==> src/rtl/gray_seq_ctrl.sv <==
`default_nettype none
// +--------------------------------------------------------------------+
// | gray_seq_ctrl: runs a 3-bit gray counter for N enables and checks   |
// | that it steps one bit per enable. Rev 1.0                            |
// +--------------------------------------------------------------------+
module gray_seq_ctrl (
  input  logic       Clk,
  input  logic       Reset,
  input  logic       Start,
  input  logic [7:0] Steps,
  input  logic       Pause,
  input  logic       Abort,
  input  logic [2:0] Gray_In,
  input  logic       Ovf_In,
  output logic       Cnt_En,
  output logic       Cnt_Clr,
  output logic       Busy,
  output logic       Done,
  output logic [3:0] Wraps,
  output logic [2:0] Last_Gray,
  output logic       Err
);

  typedef enum logic [2:0] {
    S_IDLE  = 3'd0,
    S_CLEAR = 3'd1,
    S_RUN   = 3'd2,
    S_DRAIN = 3'd3,
    S_DONE  = 3'd4
  } state_t;

  state_t     state_q, state_d;
  logic [7:0] remaining_q, remaining_d;
  logic [3:0] wraps_q, wraps_d;
  logic [2:0] last_gray_q, last_gray_d;
  logic       err_q, err_d;

  logic       ovf_prev_q;
  logic       en_prev_q;
  logic       clr_prev_q;
  logic [2:0] gray_prev_q;

  logic [2:0] gray_diff;
  logic       one_bit_step;
  logic       gray_bad;
  logic       ovf_rise;

  assign Cnt_Clr   = (state_q == S_CLEAR);
  assign Busy      = (state_q == S_CLEAR) || (state_q == S_RUN) || (state_q == S_DRAIN);
  assign Done      = (state_q == S_DONE);
  assign Cnt_En    = (state_q == S_RUN) && !Pause && (remaining_q != 8'd0);
  assign Wraps     = wraps_q;
  assign Last_Gray = last_gray_q;
  assign Err       = err_q;

  // A legal step flips exactly one bit; with no enable and no clear nothing may move.
  assign gray_diff    = Gray_In ^ gray_prev_q;
  assign one_bit_step = (gray_diff != 3'd0) && ((gray_diff & (gray_diff - 3'd1)) == 3'd0);
  assign gray_bad     = !clr_prev_q &&
                        ((en_prev_q && !one_bit_step) || (!en_prev_q && (gray_diff != 3'd0)));
  assign ovf_rise     = Ovf_In && !ovf_prev_q;

  always_comb begin
    state_d     = state_q;
    remaining_d = remaining_q;
    wraps_d     = wraps_q;
    last_gray_d = last_gray_q;
    err_d       = err_q;

    if (Busy && ovf_rise && (wraps_q != 4'hf)) begin
      wraps_d = wraps_q + 4'd1;
    end
    if (((state_q == S_RUN) || (state_q == S_DRAIN)) && gray_bad) begin
      err_d = 1'b1;
    end

    case (state_q)
      S_IDLE: begin
        if (Start && !Abort) begin
          state_d     = S_CLEAR;
          remaining_d = Steps;
          wraps_d     = 4'd0;
          err_d       = 1'b0;
        end
      end
      S_CLEAR: begin
        if (Abort) begin
          state_d     = S_IDLE;
          remaining_d = 8'd0;
        end else if (remaining_q != 8'd0) begin
          state_d = S_RUN;
        end else begin
          state_d     = S_DONE;
          last_gray_d = Gray_In;
        end
      end
      S_RUN: begin
        if (Abort) begin
          state_d     = S_IDLE;
          remaining_d = 8'd0;
        end else if (Cnt_En) begin
          remaining_d = remaining_q - 8'd1;
          if (remaining_q == 8'd1) begin
            state_d = S_DRAIN;
          end
        end
      end
      S_DRAIN: begin
        if (Abort) begin
          state_d = S_IDLE;
        end else begin
          state_d     = S_DONE;
          last_gray_d = Gray_In;
        end
      end
      S_DONE:  state_d = S_IDLE;
      default: begin
        state_d     = S_IDLE;
        remaining_d = 8'd0;
      end
    endcase
  end

  always_ff @(posedge Clk or posedge Reset) begin
    if (Reset) begin
      state_q     <= S_IDLE;
      remaining_q <= 8'd0;
      wraps_q     <= 4'd0;
      last_gray_q <= 3'b000;
      err_q       <= 1'b0;
      ovf_prev_q  <= 1'b0;
      en_prev_q   <= 1'b0;
      clr_prev_q  <= 1'b0;
      gray_prev_q <= 3'b000;
    end else begin
      state_q     <= state_d;
      remaining_q <= remaining_d;
      wraps_q     <= wraps_d;
      last_gray_q <= last_gray_d;
      err_q       <= err_d;
      ovf_prev_q  <= Ovf_In;
      en_prev_q   <= Cnt_En;
      clr_prev_q  <= Cnt_Clr;
      gray_prev_q <= Gray_In;
    end
  end

endmodule
`default_nettype wire

==> config.mk <==
export PLATFORM = ihp-sg13g2
export DESIGN_NAME = gray_seq_ctrl
export DESIGN_NICKNAME = d
export VERILOG_FILES = /design/src/rtl/gray_seq_ctrl.sv
export SDC_FILE = /design/constraint.sdc
export NUM_CORES = 1
export LEC_CHECK = 0
export BUFFER_PORTS_ARGS = -buffer_cell sg13g2_buf_2
export CAP_MARGIN = 10
export CORE_MARGIN = 30
export CORE_UTILIZATION = 38
export CTS_BUF_LIST = sg13g2_buf_8
export DETAILED_ROUTE_END_ITERATION = 10
export HOLD_SLACK_MARGIN = 0.1
export SYNTH_ARGS = -nofsm -noshare
export SYNTH_HDL_FRONTEND = slang
export SYNTH_SLANG_ARGS = --single-unit
==> constraint.sdc <==
create_clock -name Clk -period 1.4 [get_ports Clk]
set_input_delay 0.07 -clock Clk [delete_from_list [all_inputs] [get_ports Clk]]
set_output_delay 0.07 -clock Clk [all_outputs]
set_load 0.005 [all_outputs]
==> impl_metrics.toml, run 1 <==
[synthesis]
synth_area_mm2 = 0.00238
synth_nets = 159
ys_seq_elements = 25
avgSynthCellArea_um2 = 16.7
synth-seq-area-share = 0.516
yosys_warnings = 1
ys_types = 30
syn_inst = 142

[drt]
drt-metal2-wl_mm = 2.38
final_antenna_net_count = 0
drc_errors = 0
drt-initial-drc-count = 41
num_vias = 1118
avgViaCountPerCell = 6.04
wl_per_cell_um = 25.7
drt_wl_total_mm = 4.76
dr_wl_metal4_um = 54
dr.pass1.iters = 4
wl_metal3_mm = 2.33

[timing]
drv_fanout = 0
finalCriticalPeriod_ns = 1.22
rsz0062_at_grt = "false"
maxSlewViolCount = 0
tns_ns = 0
slew_headroom = 0.898
fmax_ghz = 0.820
setup_viol = 0
final-hold-violation-count = 0
clock_skew_ns = 0.00291
period_share = 0.871
tightestPinTransition_ns = 0.255

[setup_path]
r2r_start = "remaining_q[3]$_DFFE_PP0P_"
required_ns = 1.41
critical_path_class = "register to register"
crit_path_max_fanout = 8
r2r-end = "remaining_q[5]$_DFFE_PP0P_"
crit_arrival_ns = 1.23
cp-end-kind = "register"
crit_path_start = "remaining_q[3]$_DFFE_PP0P_"
worstSetupStartpointType = "register"
r2r_cells = 6
crit_end = "remaining_q[5]$_DFFE_PP0P_"
worst-r2r-setup-slack_ns = 0.18

[cells_and_area]
nets = 201
fillers = 366
synthToLayoutAreaGrowth_pct = 19.0
design_area_mm2 = 0.00283
drive_gt1_frac = 0.216
n_antenna_cell = 0
final_cells = 185

[flow_run]
cap_violations = 0

[clock_tree]
path_clk_slew_ns = 0.03
cts_tree = "done"
clockBufferDepth = 2
cts-resized-gates = 0
cts-root-buf = "buf_8"
cts_sinks = 25
cts-buffers-inserted = 5
clock_latency_ns = 0.14
htree_levels = 2

[placed_design]
place_area_mm2 = 0.00262
place_inst = 172
numPortBuffers = 28
gp_congestion = 0.513
dp.final_hpwl_mm = 3.84

[floorplanning]
core_area_mm2 = 0.00595
chipHeight_um = 139
start_util = 0.399
io_pins = 29
dieWidth_um = 139
rows = 20
n_tap_cell = 0
die_area_mm2 = 0.0193

[pwr]
p_leak_nw = 208
vdd_drop_max_mv = 9.76
p_total_w = 0.00237
power.density_mw_per_mm2 = 838

[global_routing]
grt_pass1_vias = 1181
globalRouteTotalUtil = 0.0342
overflow = 0
grt_max_degree = 9
antenna_found_initial = 0
grt_pass1_wl_mm = 7.42

[min_path]
hold_path_class = "input port to register"

[run_status]
run_status = "complete, no violations"
cell type report:
cell class	count	area [µm²]	area share
Sequential cell	25	1220	0.433
Inverter	14	76.2	0.0270
Timing Repair Buffer	39	372	0.132
Clock inverter	3	16.3	0.00578
Multi-Input combinational cell	99	1020	0.361
Clock buffer	5	118	0.0417
synthesized netlist by cell type:
master,instances,share of area
dfrbpq_1,25,0.52
inv_1,14,0.032
a21oi_1,11,0.042
nand2_1,11,0.034
o21ai_1,11,0.042
nor2_1,9,0.028
a21o_1,7,0.037
a22oi_1,6,0.027
nor2b_1,6,0.023
mux2_1,4,0.031
nand3_1,4,0.015
nor4_1,4,0.018
and2_1,3,0.011
nand2b_1,3,0.011
nand4_1,3,0.014
nor3_1,3,0.011
xor2_1,3,0.018
a221oi_1,2,0.012
or4_1,2,0.012
a21oi_2,1,0.0061
buf_1,1,0.0031
buf_2,1,0.0038
buf_4,1,0.0061
buf_8,1,0.0099
nand2_2,1,0.0046
nor2_2,1,0.0046
nor3_2,1,0.0069
nor4_2,1,0.0092
or2_2,1,0.0046
or3_1,1,0.0053
how the worst min path moves through the flow:
stage          cells after the start                    endpoint        from  slack, ns
2_1_floorplan                      0    gray_prev_q[0]$_DFF_PP0_  Gray_In[0]       0.10
3_3_place_gp                       1        ovf_prev_q$_DFF_PP0_      Ovf_In       0.17
3_5_place_dp                       1        ovf_prev_q$_DFF_PP0_      Ovf_In       0.17
4_1_cts                            3  remaining_q[3]$_DFFE_PP0P_    Steps[3]       0.10
5_1_grt                            3  remaining_q[3]$_DFFE_PP0P_    Steps[3]       0.12
6_report                           3  remaining_q[3]$_DFFE_PP0P_    Steps[3]       0.11
metal layers:
metal,GRT usage,up-vias,part of all wire
Metal5,0,-,0
Metal4,0,0,0.011
Metal3,0.0611,19,0.49
Metal2,0.0774,498,0.50
Metal1,-,601,-
critical path, cell delays in order, from the launching register on:
cell and delay (ns):
dfrbpq_1 0.20, or4_1 0.26, o21ai_1 0.20, a221oi_1 0.12, buf_2 0.15, a21o_1 0.12, o21ai_1 0.04
power by group:
group / internal (W) / switching [W]
clock: 0.000270 / 0.000171
combinational: 0.000262 / 0.000302
sequential: 0.00125 / 0.000113
total: 0.00178 / 0.000586
through the flow:
stage / utilization / hold slack [ns] / worst slack (ns)
6_report: 0.475 / 0.112 / 0.181
5_1_grt: 0.475 / 0.117 / 0.110
4_1_cts: 0.473 / 0.101 / 0.0426
3_5_place_dp: 0.440 / 0.172 / 0.0461
3_3_place_gp: 0.440 / 0.173 / 0.113
2_1_floorplan: - / 0.102 / 0.383
what timing repair did:
item / 4_1_cts / 5_1_grt
endpoints found under the setup margin: 0 / 6
hold buffers: 4 / 0
setup buffers: 0 / 1
hold endpoints to repair: 4 / 0
kinds of logic (layout without fill, tap and decap cells):
logic type,after synthesis,in the layout,synth area share
buf+inv,18,61,0.0550
flops,25,25,0.516
mux,4,4,0.0306
simple gates,54,54,0.213
xor+xnor,3,3,0.0183
compound gates,38,38,0.167
sequential cells by signal (all words and copies together), names as in the netlist:
register / flops
Wraps: 4
clr_prev_q: 1
Last_Gray: 3
ovf_prev_q: 1
state_q: 3
gray_prev_q: 3
remaining_q: 8
en_prev_q: 1
Err: 1
cell usage in the layout (no fill, tap or decap), drive strengths merged:
master / count
and2: 3
nand2: 12
or4: 2
dfrbpq: 25
xor2: 3
nand4: 3
o21ai: 11
a22oi: 6
nor2b: 6
or2: 1
inv: 17
mux2: 4
nand2b: 3
or3: 1
a221oi: 2
dlygate4sd3: 4
nor3: 4
nor2: 10
a21o: 7
nor4: 5
buf: 40
nand3: 4
a21oi: 12
(Power assumes the default switching activity.)
==> inputs of run 2 (changes only) <==
--- a/config.mk
+++ b/config.mk
@@ -6,12 +6,11 @@
 export NUM_CORES = 1
 export LEC_CHECK = 0
 export BUFFER_PORTS_ARGS = -buffer_cell sg13g2_buf_2
-export CAP_MARGIN = 10
-export CORE_MARGIN = 30
-export CORE_UTILIZATION = 38
+export CORE_UTILIZATION = 50
 export CTS_BUF_LIST = sg13g2_buf_8
 export DETAILED_ROUTE_END_ITERATION = 10
 export HOLD_SLACK_MARGIN = 0.1
+export PLACE_DENSITY = 0.75
 export SYNTH_ARGS = -nofsm -noshare
 export SYNTH_HDL_FRONTEND = slang
 export SYNTH_SLANG_ARGS = --single-unit
==> run 2 against run 1 <==
- global-route usage increased by 2.7 points
- fmax is 0.53% higher
- core utilization up 17 points
- clock power is 1% higher
- clock skew decreased by 0.0015 ns
==> impl_metrics.toml, run 2 (synthesis gave the netlist of run 1 again) <==
[setup_path]
slowest_stage = "or4_1"
required_ns = 1.42
cp.buffers_inverters = 2
worstSetupStartpointType = "register"
cp_top_family = "compound AO/OA/AOI/OAI gates"
critical_path_class = "register to register"
cp-end-kind = "register"
path_cells = "or4_1, o21ai_1, a221oi_1, buf_2, buf_1, nor2_1, a21oi_1"
crit_path_max_fanout = 7
slowest_delay_ns = 0.26
crit_arrival_ns = 1.23

[drt]
wl_per_cell_um = 23.2
final_antenna_net_count = 0
drt-metal2-wl_mm = 2.25
dr.pass1.iters = 4
dr_wl_metal4_um = 193
drc_errors = 0
num_vias = 1179
drt-initial-drc-count = 121
drt_wl_total_mm = 4.33
avgViaCountPerCell = 6.30
wl_metal3_mm = 1.89

[global_routing]
antenna_found_initial = 0
grt_max_degree = 9
grt_pass1_vias = 1181
grt_pass1_wl_mm = 7.24
globalRouteTotalUtil = 0.0613
overflow = 0

[floorplanning]
dieWidth_um = 104
core_area_mm2 = 0.00441
start_util = 0.538
n_tap_cell = 0
chipHeight_um = 104
rows = 17
die_area_mm2 = 0.0108
io_pins = 29

[clock_tree]
cts-buffers-inserted = 5
clock_latency_ns = 0.14
cts_sinks = 25
cts-resized-gates = 0
path_clk_slew_ns = 0.03
htree_levels = 2
cts_tree = "done"
cts-root-buf = "buf_8"
clockBufferDepth = 2

[timing]
tns_ns = 0
tightestPinTransition_ns = 0.230
maxSlewViolCount = 0
setup_viol = 0
period_share = 0.866
rsz0062_at_grt = "false"
slew_headroom = 0.908
drv_fanout = 0
finalCriticalPeriod_ns = 1.21
holdWs_ns = 0.149
clock_skew_ns = 0.00141
fmax_ghz = 0.825
final-hold-violation-count = 0

[cells_and_area]
multiInputGateArea_mm2 = 0.00102
fillers = 231
synthToLayoutAreaGrowth_pct = 20.0
drive_gt1_frac = 0.214
ff_latch_area_mm2 = 0.00122
final_cell_mix = "buf_2, dfrbpq_1, inv_1"
largest-register = "remaining_q"
n_antenna_cell = 0
utilization = 0.646
largest_register_ffs = 8
layout_commonest_cell = "buf_2"
design_area_mm2 = 0.00285
nets = 203

[pwr]
p_total_w = 0.00238
power.density_mw_per_mm2 = 835
p_leak_nw = 114
vdd_drop_max_mv = 5.69

[flow_run]
cap_violations = 0

[placed_design]
dp.final_hpwl_mm = 3.40
place_area_mm2 = 0.00262
numPortBuffers = 28
gp_congestion = 0.507

[run_status]
run_status = "complete, no violations"

[min_path]
hold_path_class = "input port to register"
run 2: repair_timing:
action | in CTS | in global routing
hold buffers | 5 | 0
setup buffers | 0 | 2
hold endpoints to repair | 5 | 0
setup endpoints to repair | 0 | 6
run 2: path summary, 6_finish.rpt:
kind,startpoint,end,slack (ns),cells after the start
setup / recovery,remaining_q[3]$_DFFE_PP0P_,remaining_q[0]$_DFFE_PP0P_,0.19,7
hold / removal,Steps[1],remaining_q[1]$_DFFE_PP0P_,0.15,3
setup reg to reg,remaining_q[3]$_DFFE_PP0P_,remaining_q[0]$_DFFE_PP0P_,0.19,7
hold reg to reg,Err$_DFF_PP0_,Err$_DFF_PP0_,0.30,2
max in group asynchronous,Reset,remaining_q[3]$_DFFE_PP0P_,0.90,3
min in group asynchronous,Reset,remaining_q[2]$_DFFE_PP0P_,0.20,2
run 2: layout make-up:
type	instances	share of cell area
Clock buffer	5	0.0414
Timing Repair Buffer	41	0.139
Inverter	14	0.0267
Sequential cell	25	0.430
Multi-Input combinational cell	99	0.358
Clock inverter	3	0.00573
run 2: per-stage QoR:
stage | std cells | worst slack, ns
3_3_place_gp | 172 | 0.120
5_1_grt | 187 | 0.0923
6_report | 187 | 0.187
4_1_cts | 185 | 0.0757
3_5_place_dp | 172 | 0.0824
2_1_floorplan | 142 | 0.383
run 2: where the power goes:
group	total, W	internal, W	switching (W)
clock	0.000446	0.000270	0.000176
sequential	0.00136	0.00125	0.000112
combinational	0.000574	0.000267	0.000307
run 2: worst register-to-register path, delay by kind of cell, from the launching register on:
family / cells / stage delay, ns
AND/OR/NAND/NOR: 2 / 0.32
buffers and inverters: 2 / 0.23
flip-flops: 1 / 0.20
AO/OA/AOI/OAI: 3 / 0.35
run 2: per-layer routing:
layer,global-route usage,vias up,part of all wire
Metal5,0,-,0
Metal2,0.167,532,0.52
Metal1,-,606,-
Metal3,0.0885,41,0.44
Metal4,0,0,0.045
==> inputs of run 3 (changes only) <==
--- a/config.mk
+++ b/config.mk
@@ -6,11 +6,11 @@
 export NUM_CORES = 1
 export LEC_CHECK = 0
 export BUFFER_PORTS_ARGS = -buffer_cell sg13g2_buf_2
-export CORE_UTILIZATION = 50
+export CORE_UTILIZATION = 56
 export CTS_BUF_LIST = sg13g2_buf_8
 export DETAILED_ROUTE_END_ITERATION = 10
 export HOLD_SLACK_MARGIN = 0.1
-export PLACE_DENSITY = 0.75
+export PLACE_DENSITY = 0.83
 export SYNTH_ARGS = -nofsm -noshare
 export SYNTH_HDL_FRONTEND = slang
 export SYNTH_SLANG_ARGS = --single-unit
==> run 3 against run 2 <==
- sequential share of layout area is the same
- largest power group unchanged
- core utilization grew 8.1 points
- clock skew grew 0.0013 ns
- worst hold slack lost 0.0050 ns
- total power grew 0.77%
- design area is the same
- routed wire length grew 6.0%
- highest routed layer unchanged
- register-to-register slack is essentially flat
- critical path depth shrank 1
==> impl_metrics.toml, run 3 (synthesis gave the netlist of run 1 again) <==
[cells_and_area]
nets = 203
largest_register_ffs = 8
largest-register = "remaining_q"
utilization = 0.727
synthToLayoutAreaGrowth_pct = 20.0
n_antenna_cell = 0
final_cell_mix = "buf_2, dfrbpq_1, inv_1"
drive_gt1_frac = 0.214
layout_commonest_cell = "buf_2"

[pwr]
p_leak_nw = 82.5
vdd_drop_max_mv = 11.9
power.density_mw_per_mm2 = 842

[global_routing]
grt_pass1_wl_mm = 7.44
grt_max_degree = 9
antenna_found_initial = 0
overflow = 0
grt_pass1_vias = 1178
globalRouteTotalUtil = 0.0695

[timing]
drv_fanout = 0
fmax_ghz = 0.815
slew_headroom = 0.903
maxSlewViolCount = 0
tns_ns = 0
final-hold-violation-count = 0
finalCriticalPeriod_ns = 1.23
rsz0062_at_grt = "false"
period_share = 0.877
clock_skew_ns = 0.00269
setup_viol = 0
tightestPinTransition_ns = 0.244

[drt]
num_vias = 1178
drt-metal2-wl_mm = 2.49
wl_metal3_mm = 1.94
wl_per_cell_um = 24.6
drt_wl_total_mm = 4.60
drc_errors = 0
final_antenna_net_count = 0
drt-initial-drc-count = 110
dr.pass1.iters = 4
avgViaCountPerCell = 6.30
dr_wl_metal4_um = 162

[setup_path]
worst-r2r-setup-slack_ns = 0.17
crit_arrival_ns = 1.24
required_ns = 1.41
worstSetupStartpointType = "register"
critical_path_class = "register to register"
crit_path_max_fanout = 8
cp-end-kind = "register"

[clock_tree]
path_clk_slew_ns = 0.03
cts_tree = "done"
clockBufferDepth = 2
cts_sinks = 25
cts-buffers-inserted = 5
cts-root-buf = "buf_8"
htree_levels = 2
clock_latency_ns = 0.14

[placed_design]
numPortBuffers = 28
dp.final_hpwl_mm = 3.43
gp_congestion = 0.508

[floorplanning]
dieWidth_um = 100
core_area_mm2 = 0.00392
chipHeight_um = 100
rows = 16
start_util = 0.606
io_pins = 29
die_area_mm2 = 0.0100
n_tap_cell = 0

[run_status]
run_status = "complete, no violations"

[min_path]
hold_path_class = "input port to register"

[flow_run]
cap_violations = 0
## run 3: cell counts in the layout (fill, tap and decap cells not counted)
No cell type changed its count.
## run 3: per-layer routing
metal / vias to the layer above / part of all wire / global-route usage
Metal5: - / 0 / 0
Metal4: 0 / 0.035 / 0
Metal3: 34 / 0.42 / 0.0976
Metal2: 540 / 0.54 / 0.193
Metal1: 604 / - / -
## run 3: repair_timing
item	in CTS	in global routing
hold endpoints to repair	5	0
gates resized for setup	0	0
hold buffers	5	0
setup buffers	0	2
setup endpoints to repair	0	7
## run 3: area by class of cell
cell class / count / area, µm²
sequential: 25 / 1220
fill: 187 / 1070
multi-input combinational: 99 / 1020
timing repair buffer: 41 / 396
clock buffer: 5 / 118
inverter: 14 / 76.2
clock inverter: 3 / 16.3
## run 3: power breakdown
group	total, W	switching (W)	internal (W)
Clock	0.000448	0.000178	0.000270
Sequential	0.00137	0.000117	0.00125
Combinational	0.000586	0.000319	0.000267
Total	0.00240	0.000613	0.00179
## run 3: critical path, cell delays in order, from the launching register on
cell      delay (ns)
dfrbpq_1        0.20
or4_1           0.27
o21ai_1         0.21
a221oi_1        0.12
buf_2           0.14
a21o_1          0.12
o21ai_1         0.04
## run 3: metrics by stage
step	worst slack [ns]	instances	total power [W]	cell area, µm²	hold WS (ns)
floorplan	0.383	142	0.00173	2380	0.102
global placement	0.142	172	0.00189	2620	0.168
detailed placement	0.0695	172	0.00193	2620	0.170
CTS	0.0627	185	0.00239	2830	0.136
global route	0.0881	187	0.00253	2850	0.135
finish	0.172	187	0.00240	2850	0.144
## run 3: final timing paths
kind                                            start                          to  depth (start not counted)
min in group asynchronous                       Reset      state_q[0]$_DFFE_PP0P_                          2
min reg2reg                             Err$_DFF_PP0_               Err$_DFF_PP0_                          2
max in group asynchronous                       Reset  remaining_q[6]$_DFFE_PP0P_                          3
max reg2reg                remaining_q[3]$_DFFE_PP0P_  remaining_q[6]$_DFFE_PP0P_                          6
min                                          Steps[1]  remaining_q[1]$_DFFE_PP0P_                          3
max                        remaining_q[3]$_DFFE_PP0P_  remaining_q[6]$_DFFE_PP0P_                          6
